==> config.mk <==
export PLATFORM = ihp-sg13g2
export DESIGN_NAME = user_input_ctrl
export DESIGN_NICKNAME = d
export VERILOG_FILES = /design/src/rtl/user_input_ctrl_pkg.sv /design/src/rtl/user_input_ctrl_key_debouncer.sv /design/src/rtl/user_input_ctrl.sv
export SDC_FILE = /design/constraint.sdc
export NUM_CORES = 1
export LEC_CHECK = 0
export BUFFER_PORTS_ARGS = -buffer_cell sg13g2_buf_1
export CAP_MARGIN = 30
export CELL_PAD_IN_SITES_DETAIL_PLACEMENT = 0
export CELL_PAD_IN_SITES_GLOBAL_PLACEMENT = 2
export CORE_UTILIZATION = 28
export DETAILED_ROUTE_END_ITERATION = 7
export PLACE_DENSITY = 0.82
export REMOVE_ABC_BUFFERS = 1
export SYNTH_ARGS = -nofsm -noshare
export SYNTH_HDL_FRONTEND = slang
export SYNTH_SLANG_ARGS = --single-unit
==> constraint.sdc <==
create_clock -name clk -period 1.06 [get_ports clk]
set_clock_uncertainty 0.1 [all_clocks]
set_input_delay 0.053 -clock clk [delete_from_list [all_inputs] [get_ports clk]]
set_output_delay 0.053 -clock clk [all_outputs]
set_load 0.02 [all_outputs]
==> src/rtl/user_input_ctrl_pkg.sv <==
// Shared types and constants for the user input controller and its key debouncer.
// FSM state encoding, key polarity and default debounce length live here.
package user_input_ctrl_pkg;

    typedef enum logic [2:0] {
        ST_IDLE,
        ST_ARM,
        ST_WAIT_PRESS,
        ST_WAIT_RELEASE,
        ST_ACK
    } state_t;

    localparam logic KEY_PRESSED  = 1'b0;
    localparam logic KEY_RELEASED = 1'b1;

    // 10 ms at 50 MHz
    localparam int DEFAULT_DEBOUNCE_CYCLES = 500000;

endpackage

==> src/rtl/user_input_ctrl_key_debouncer.sv <==
// Purpose: synchronise and debounce the active-low confirm key; flag accepted press/release edges.
// Latency: 2+DEBOUNCE_CYCLES cycles pin-to-event (2 cycles when USER_INPUT_DEBOUNCE_EN is undefined).
// Backpressure: none; events are single-cycle strobes coincident with the key_stable update.
module key_debouncer
    import user_input_ctrl_pkg::*;
#(
    parameter int DEBOUNCE_CYCLES = DEFAULT_DEBOUNCE_CYCLES
) (
    input  logic clk,
    input  logic reset,
    input  logic key_raw,
    output logic key_stable,
    output logic press_evt,
    output logic release_evt
);

    logic key_s1;
    logic key_s2;
    logic accept;
    logic key_next;

    always_ff @(posedge clk or negedge reset) begin
        if (!reset) begin
            key_s1 <= KEY_RELEASED;
            key_s2 <= KEY_RELEASED;
        end else begin
            key_s1 <= key_raw;
            key_s2 <= key_s1;
        end
    end

`ifdef USER_INPUT_DEBOUNCE_EN
    localparam int CNT_W = (DEBOUNCE_CYCLES > 1) ? $clog2(DEBOUNCE_CYCLES) : 1;

    logic [CNT_W-1:0] cnt;
    logic             key_q;

    assign accept   = (key_s2 != key_q) && (cnt == CNT_W'(DEBOUNCE_CYCLES - 1));
    assign key_next = key_s2;

    always_ff @(posedge clk or negedge reset) begin
        if (!reset) begin
            cnt   <= '0;
            key_q <= KEY_RELEASED;
        end else if (key_s2 == key_q) begin
            cnt <= '0;
        end else if (accept) begin
            key_q <= key_s2;
            cnt   <= '0;
        end else begin
            cnt <= cnt + 1'b1;
        end
    end

    assign key_stable = key_q;
`else
    // Events fire on the cycle the second sync flop takes the new level.
    assign accept     = (key_s1 != key_s2);
    assign key_next   = key_s1;
    assign key_stable = key_s2;
`endif

    assign press_evt   = accept && (key_next == KEY_PRESSED);
    assign release_evt = accept && (key_next == KEY_RELEASED);

endmodule

==> src/rtl/user_input_ctrl.sv <==
// Purpose: service CPU input requests from switches + debounced confirm key (USER_INPUT_DEBOUNCE_EN enables debounce).
// Latency: value captured on accepted press; input_valid pulses on the accepted release.
// Backpressure: input_wait stalls the CPU while pending; input_req must drop for a cycle between requests.
module user_input_ctrl
    import user_input_ctrl_pkg::*;
#(
    parameter int SW_W            = 4,
    parameter int DATA_W          = 32,
    parameter int DEBOUNCE_CYCLES = DEFAULT_DEBOUNCE_CYCLES
) (
    input  logic              clk,
    input  logic              reset,
    input  logic              halt,
    input  logic              input_req,
    input  logic [SW_W-1:0]   SW,
    input  logic              key_n,
    output logic [DATA_W-1:0] user_input,
    output logic              input_valid,
    output logic              input_wait
);

    logic [SW_W-1:0] sw_s1;
    logic [SW_W-1:0] sw_sync;
    logic            key_stable;
    logic            press_evt;
    logic            release_evt;

    state_t            state;
    state_t            state_nxt;
    logic [DATA_W-1:0] user_input_nxt;
    logic              valid_nxt;
    logic              wait_nxt;

    always_ff @(posedge clk or negedge reset) begin
        if (!reset) begin
            sw_s1   <= '0;
            sw_sync <= '0;
        end else begin
            sw_s1   <= SW;
            sw_sync <= sw_s1;
        end
    end

    key_debouncer #(
        .DEBOUNCE_CYCLES(DEBOUNCE_CYCLES)
    ) u_key_debouncer (
        .clk        (clk),
        .reset      (reset),
        .key_raw    (key_n),
        .key_stable (key_stable),
        .press_evt  (press_evt),
        .release_evt(release_evt)
    );

    always_comb begin
        state_nxt      = state;
        user_input_nxt = user_input;
        valid_nxt      = 1'b0;
        wait_nxt       = input_wait;
        if (halt) begin
            state_nxt = ST_IDLE;
            wait_nxt  = 1'b0;
        end else begin
            unique case (state)
                ST_IDLE: begin
                    if (input_req) begin
                        state_nxt = ST_ARM;
                        wait_nxt  = 1'b1;
                    end
                end
                // A key already held when the request arrives must be released first.
                ST_ARM: begin
                    if (!input_req) begin
                        state_nxt = ST_IDLE;
                        wait_nxt  = 1'b0;
                    end else if (key_stable == KEY_RELEASED) begin
                        state_nxt = ST_WAIT_PRESS;
                    end
                end
                ST_WAIT_PRESS: begin
                    if (!input_req) begin
                        state_nxt = ST_IDLE;
                        wait_nxt  = 1'b0;
                    end else if (press_evt) begin
                        user_input_nxt = DATA_W'(sw_sync);
                        state_nxt      = ST_WAIT_RELEASE;
                    end
                end
                ST_WAIT_RELEASE: begin
                    if (!input_req) begin
                        state_nxt = ST_IDLE;
                        wait_nxt  = 1'b0;
                    end else if (release_evt) begin
                        valid_nxt = 1'b1;
                        wait_nxt  = 1'b0;
                        state_nxt = ST_ACK;
                    end
                end
                ST_ACK: begin
                    if (!input_req) begin
                        state_nxt = ST_IDLE;
                    end
                end
                default: begin
                    state_nxt = ST_IDLE;
                    wait_nxt  = 1'b0;
                end
            endcase
        end
    end

    always_ff @(posedge clk or negedge reset) begin
        if (!reset) begin
            state       <= ST_IDLE;
            user_input  <= '0;
            input_valid <= 1'b0;
            input_wait  <= 1'b0;
        end else begin
            state       <= state_nxt;
            user_input  <= user_input_nxt;
            input_valid <= valid_nxt;
            input_wait  <= wait_nxt;
        end
    end

endmodule

==> results.ini, run 1 <==
[worst_setup_path]
r2r_start = u_key_debouncer.key_next$_DFF_PN1_
cp_slowest_stage_delay_ns = 0.22
path_class = register to register
start_kind = register
worst_r2r_path_depth = 4
crit_path_cell_trace = nand3b_1 -> nor4_2 -> buf_2 -> mux2_1
r2r-end = user_input[1]$_DFFE_PN0P_
cp_max_fo = 5
crit_buf_inv = 1
crit_family = simple AND/OR/NAND/NOR gates
end_kind = register
crit_arrival_ns = 0.94
reg2reg_slack_ns = 0.09
crit_slowest_cell = dfrbpq_1
required_ns = 1.03

[grt]
grt_max_degree = 9
track_usage = 0.0299
grt_pass1_wl_mm = 3.54
overflow = 0
grt_pass1_vias = 540
antenna_found_initial = 0

[flow_run]
cap_viol_max_count = 0

[hold_path]
min_path_type = input pin to asynchronous set/reset pin

[clock_network]
clk_latency_ns = 0.18
clock-sinks = 19
cts_buffers = 5
htreeDepth = 2
cts_buffer_depth = 2
root_buffer = buf_4
cts_resized = 0
tritoncts = built
clkSlewWorstSetupHoldPaths_ns = 0.04

[power_and_ir_drop]
ir_worst_vdd_uv = 2750
power_mw = 1.44
powerDensity_nw_per_um2 = 812
leakage_nw = 198

[drt]
drt_wl_total_mm = 2.41
first_pass_iters = 4
metal3WireLength_microns = 965
detail-route-antenna-nets = 0
post_drt_wl_per_cell_microns = 22.5
vias = 476
dr.first_iter.drc_count = 27
viasPerCell = 4.45
metal2_length_mm = 1.44
drc = 0
dr_wl_metal4_microns = 0

[placed_design]
place_congestion = 0.477
dp.cells = 93
place_area_sq_um = 1570
io_buffers = 14
dp_hpwl_mm = 1.90

[timing]
rsz0062_at_grt = no
period_minus_slack_ns = 0.974
setup_viol = 0
finalHoldViolations = 0
drv_fanout = 0
tns_ns = 0
fmax_ghz = 1.03
timing.slew.headroom = 0.918
worstMarginPinSlew_ns = 0.206
report.final.slew_viol_count = 0
post-route-period-util = 0.919

[floorplan]
nWellTaps = 0
core_sq_um = 4870
io_pins = 43
rows = 18
die_h_microns = 107
dieArea_sq_um = 11400
die_x_microns = 107
start_util = 0.298

[synth]
syn_avg_cell_area_sq_um = 18.8
netlist_area_sq_um = 1450
synth_compound_area_frac = 0.0350
synth_comb_area_leader = buffers and inverters
ys_ff_latch = 19
syn_inst = 77
yosys.area_share.simple = 0.116
synthXorXnorAreaFrac = 0
synthMuxAreaShare = 0.0501
synth-seq-area-share = 0.642
yosys.cell_types.count = 19
synth_warnings = 1

[layout]
final_util = 0.363
final_area_sq_um = 1770
syn_to_final_growth_pct = 21.9
fillCellCount = 324
antenna-diode-count = 0
final_layout_size_suffix_gt1_frac = 0.0654
final_common_cell = tielo
layout.nets = 117
layout_common_cells = tielo (28), dfrbpq_1 (19), buf_1 (17), dlygate4sd3_1 (7), buf_4 (5)
final_cells = 107

[status]
status = completed

## layout make-up
cell class              count  area, sq um  share of cell area
flip-flops and latches     19          931               0.527
multi-input cells          26          292               0.165
repair buffers             25          247               0.140
tie cells                  28          203               0.115
clock buffers               5         72.6              0.0411
inverters                   3         16.3             0.00924
clock inverters             1         5.44             0.00308
## power breakdown
part	internal [mW]	switching (mW)
Sequential	0.991	0.00993
Clock	0.176	0.151
Combinational	0.0338	0.0745
## worst reg2reg max path, stage delays in order, from the launching register on
cell,delay [ns]
dfrbpq_1,0.22
nand3b_1,0.12
nor4_2,0.13
buf_2,0.13
mux2_1,0.16
## metal layers
metal / vias up / track usage / share of wire
Metal1: 272 / - / -
Metal2: 204 / 0.0827 / 0.60
Metal3: 0 / 0.0420 / 0.40
Metal4: 0 / 0 / 0
Metal5: - / 0 / 0
## through the flow
stage	worst slack [ns]	hold WS, ns
after floorplan	0.119	-0.0148
after global placement	0.0756	0.0370
after detailed placement	0.0607	0.0387
after CTS	0.0308	0.0458
after global routing	0.0145	0.0442
final	0.0859	0.0425
## how the worst max path moves through the flow
stage	slack [ns]	depth (start not counted)	startpoint	endpoint
2_1_floorplan	0.12	3	state[1]$_DFFE_PN0P_	user_input[0]$_DFFE_PN0P_
3_3_place_gp	0.08	3	u_key_debouncer.key_next$_DFF_PN1_	user_input[0]$_DFFE_PN0P_
3_5_place_dp	0.06	3	u_key_debouncer.key_next$_DFF_PN1_	user_input[1]$_DFFE_PN0P_
4_1_cts	0.03	4	halt	user_input[1]$_DFFE_PN0P_
5_1_grt	0.01	4	u_key_debouncer.key_next$_DFF_PN1_	user_input[1]$_DFFE_PN0P_
6_report	0.09	4	u_key_debouncer.key_next$_DFF_PN1_	user_input[1]$_DFFE_PN0P_
## flip-flops by register name (all words and copies together) (netlist names)
signal	count
state	3
sw_sync	4
input_wait	1
u_key_debouncer.key_next	1
sw_s1	4
u_key_debouncer.key_stable	1
input_valid	1
user_input	4
## cells by family (layout without fill, tap and decap cells)
logic type,count (synthesis),count (layout)
muxes,4,4
AOI/OAI and AO/OA,5,5
DFF,19,19
other,1,28
buffers and inverters,31,34
and+or+nand+nor,17,17
## Yosys cell counts (all sizes together)
| cell type | number | area, sq um |
|---|---|---|
| nand3b | 1 | 12.7 |
| dfrbpq | 19 | 931 |
| o21ai | 3 | 27.2 |
| mux2 | 4 | 72.6 |
| and2 | 1 | 9.07 |
| nor2 | 3 | 21.8 |
| nand2b | 3 | 27.2 |
| buf | 28 | 203 |
| nand4 | 1 | 10.9 |
| nor4 | 2 | 32.7 |
| nor2b | 2 | 18.1 |
| nand3 | 1 | 9.07 |
| nand2 | 2 | 14.5 |
| a221oi | 1 | 14.5 |
| a21oi | 1 | 9.07 |
| inv | 3 | 16.3 |
| and3 | 1 | 12.7 |
| tielo | 1 | 7.26 |
## repair_timing
item	CTS	global route
setup buffers	0	1
endpoints found under the hold margin	7	0
hold buffers	7	0
endpoints found under the setup margin	0	4
Note: power is estimated with default switching activity, not from simulation.
==> inputs of run 2 (changes only) <==
--- a/config.mk
+++ b/config.mk
@@ -9,8 +9,10 @@
 export CAP_MARGIN = 30
 export CELL_PAD_IN_SITES_DETAIL_PLACEMENT = 0
 export CELL_PAD_IN_SITES_GLOBAL_PLACEMENT = 2
+export CORE_MARGIN = 20
 export CORE_UTILIZATION = 28
 export DETAILED_ROUTE_END_ITERATION = 7
+export HOLD_SLACK_MARGIN = 0.02
 export PLACE_DENSITY = 0.82
 export REMOVE_ABC_BUFFERS = 1
 export SYNTH_ARGS = -nofsm -noshare
==> run 2 against run 1 <==
  * Global-route usage is essentially flat
  * Maximum frequency shrank 3.9%
  * First-iteration DRC count shrank 52%
  * Wire length grew 2.4%
  * Non-clock buffer count shrank 1
  * Register-to-register slack is essentially flat
  * Combinational power is essentially flat
  * Power shrank 0.46%
  * Via count shrank 2.9%
  * Die area grew 9.6%
  * Largest cell class unchanged
  * Highest routed layer unchanged
==> results.ini, run 2 (synthesized netlist as in run 1, its figures left out) <==
[clock_network]
clkSlewWorstSetupHoldPaths_ns = 0.04  ; about the same
clock-sinks = 19  ; unchanged
clk_latency_ns = 0.18  ; about the same
tritoncts = built
cts_buffer_depth = 2  ; unchanged
cts_resized = 0  ; unchanged
root_buffer = buf_4
cts_buffers = 5  ; unchanged
htreeDepth = 2  ; unchanged

[floorplan]
io_pins = 43  ; unchanged
die_x_microns = 112  ; +4.7%
rows = 18  ; unchanged
start_util = 0.298  ; unchanged
core_sq_um = 4870  ; unchanged
die_h_microns = 112  ; +4.7%
dieArea_sq_um = 12500  ; +9.6%
nWellTaps = 0  ; unchanged

[power_and_ir_drop]
powerDensity_nw_per_um2 = 812  ; about the same
ir_worst_vdd_uv = 3650  ; +32%
p_clk_frac = 0.222  ; -0.006
p_comb_frac = 0.077  ; +0.002
switchingPower_uw = 228  ; -3.0%
netSwitchingFraction = 0.160  ; -0.00418
leakage_nw = 200  ; +1.3%
seqPwrFrac = 0.701  ; +0.004
p_int_mw = 1.20  ; about the same

[placed_design]
io_buffers = 14  ; unchanged
place_area_sq_um = 1570  ; +0.12%
place_congestion = 0.542  ; +14%
pre_cts_ws_ns = 0.0662  ; +0.00553 ns
dp_hpwl_mm = 2.04  ; +7.4%

[timing]
report.final.slew_viol_count = 0  ; unchanged
rsz0062_at_grt = no
setup_viol = 0  ; unchanged
fmax_ghz = 0.987  ; -3.9%
period_minus_slack_ns = 1.01  ; +0.0391 ns
hold-worst-slack_ns = 0.0713  ; +0.0287 ns
finalHoldViolations = 0  ; unchanged
post-route-period-util = 0.956  ; +0.0369
setup_ws_ns = 0.0468  ; -0.0391 ns
tns_ns = 0  ; unchanged
drv_fanout = 0  ; unchanged
timing.slew.headroom = 0.904  ; -0.0136
worstMarginPinSlew_ns = 0.240  ; +0.0341 ns

[grt]
overflow = 0  ; unchanged
antenna_found_initial = 0  ; unchanged
track_usage = 0.0297  ; -0.000182
grt_pass1_vias = 561  ; +3.9%
grt_max_degree = 9  ; unchanged
grt_pass1_wl_mm = 3.88  ; +9.5%

[layout]
antenna-diode-count = 0  ; unchanged
final_util = 0.362  ; -0.00149
top_regs = sw_s1 x4, sw_sync x4, user_input x4
layout.nets = 116  ; -0.85%
final_area_sq_um = 1760  ; -0.41%
fillCellCount = 315  ; -2.8%
final_common_cell = tielo
layout_common_cells = tielo (28), dfrbpq_1 (19), buf_1 (16), dlygate4sd3_1 (7), buf_4 (5)
final_layout_size_suffix_gt1_frac = 0.0660  ; +0.000617
syn_to_final_growth_pct = 21.4

[drt]
first_pass_iters = 2  ; -2
metal2_length_mm = 1.30  ; -10%
post_drt_wl_per_cell_microns = 23.3  ; +3.4%
drc = 0  ; unchanged
drt_wl_total_mm = 2.47  ; +2.4%
dr_wl_metal4_microns = 0  ; unchanged
vias = 462  ; -2.9%
detail-route-antenna-nets = 0  ; unchanged
dr.first_iter.drc_count = 13  ; -52%
metal3WireLength_mm = 1.17  ; +21%
viasPerCell = 4.36  ; -2.0%

[worst_setup_path]
required_ns = 1.02  ; about the same
r2r_start = u_key_debouncer.key_next$_DFF_PN1_
start_kind = input pin
end_kind = register
reg2reg_slack_ns = 0.08  ; about the same
worst_r2r_path_depth = 3  ; -1
r2r-end = user_input[0]$_DFFE_PN0P_
path_class = input pin to register
crit_arrival_ns = 0.97  ; +0.03 ns
cp_max_fo = 4  ; -1

[status]
status = completed

[hold_path]
min_path_type = input pin to register
whs_path_depth = 4
min_from = input_req
min_to = input_wait$_DFFE_PN0P_

[flow_run]
cap_viol_max_count = 0  ; unchanged

==> run 2: cell types whose count changed in the layout (fill, tap and decap cells not counted), sizes merged <==
cell,delta
buf,-1
==> run 2: cell type report <==
| cell class | instances | area, sq um | share of cell area |
|---|---|---|---|
| flip-flops and latches | 19 | 931 | 0.529 |
| tie cells | 28 | 203 | 0.115 |
| inverters | 3 | 16.3 | 0.00928 |
| clock buffers | 5 | 72.6 | 0.0412 |
| repair buffers | 24 | 240 | 0.136 |
| clock inverters | 1 | 5.44 | 0.00309 |
| multi-input cells | 26 | 292 | 0.166 |
==> run 2: metrics by stage <==
stage	power (mW)	instances
after floorplan	1.07	76
after global placement	1.10	93
after CTS	1.44	106
final	1.43	106
after global routing	1.48	106
after detailed placement	1.10	93
==> run 2: worst max path at each step <==
stage / depth (start not counted) / slack, ns / start / to
floorplan: 3 / 0.12 / state[1]$_DFFE_PN0P_ / user_input[0]$_DFFE_PN0P_
global placement: 3 / 0.08 / u_key_debouncer.key_next$_DFF_PN1_ / user_input[1]$_DFFE_PN0P_
detailed placement: 3 / 0.07 / u_key_debouncer.key_next$_DFF_PN1_ / user_input[0]$_DFFE_PN0P_
CTS: 4 / 0.04 / halt / user_input[0]$_DFFE_PN0P_
global route: 3 / 0.004 / u_key_debouncer.key_next$_DFF_PN1_ / user_input[0]$_DFFE_PN0P_
finish: 4 / 0.05 / halt / user_input[0]$_DFFE_PN0P_
==> run 2: routing by layer <==
layer	global-route usage	share of wire	vias to the layer above
Metal5	0	0	-
Metal4	0	0	0
Metal2	0.0718	0.53	190
Metal3	0.0498	0.47	0
Metal1	-	-	272
==> run 2: worst max-delay path: stages <==
cell	delay [ns]
dlygate4sd3_1	0.36
buf_1	0.10
nor4_2	0.25
mux2_1	0.21
==> run 2: repair_timing <==
| item | 4_1_cts | 5_1_grt |
|---|---|---|
| endpoints found under the hold margin | 7 | 0 |
| hold buffers | 7 | 0 |
| setup buffers | 0 | 0 |
==> run 2: power by group through the flow <==
stage	combinational, mW	sequential, mW	clock (mW)
5_1_grt	0.122	1.00	0.351
2_1_floorplan	0.0554	1.02	0
4_1_cts	0.105	1.00	0.328
3_5_place_dp	0.0896	1.01	0
6_report	0.110	1.00	0.318
3_3_place_gp	0.0889	1.01	0
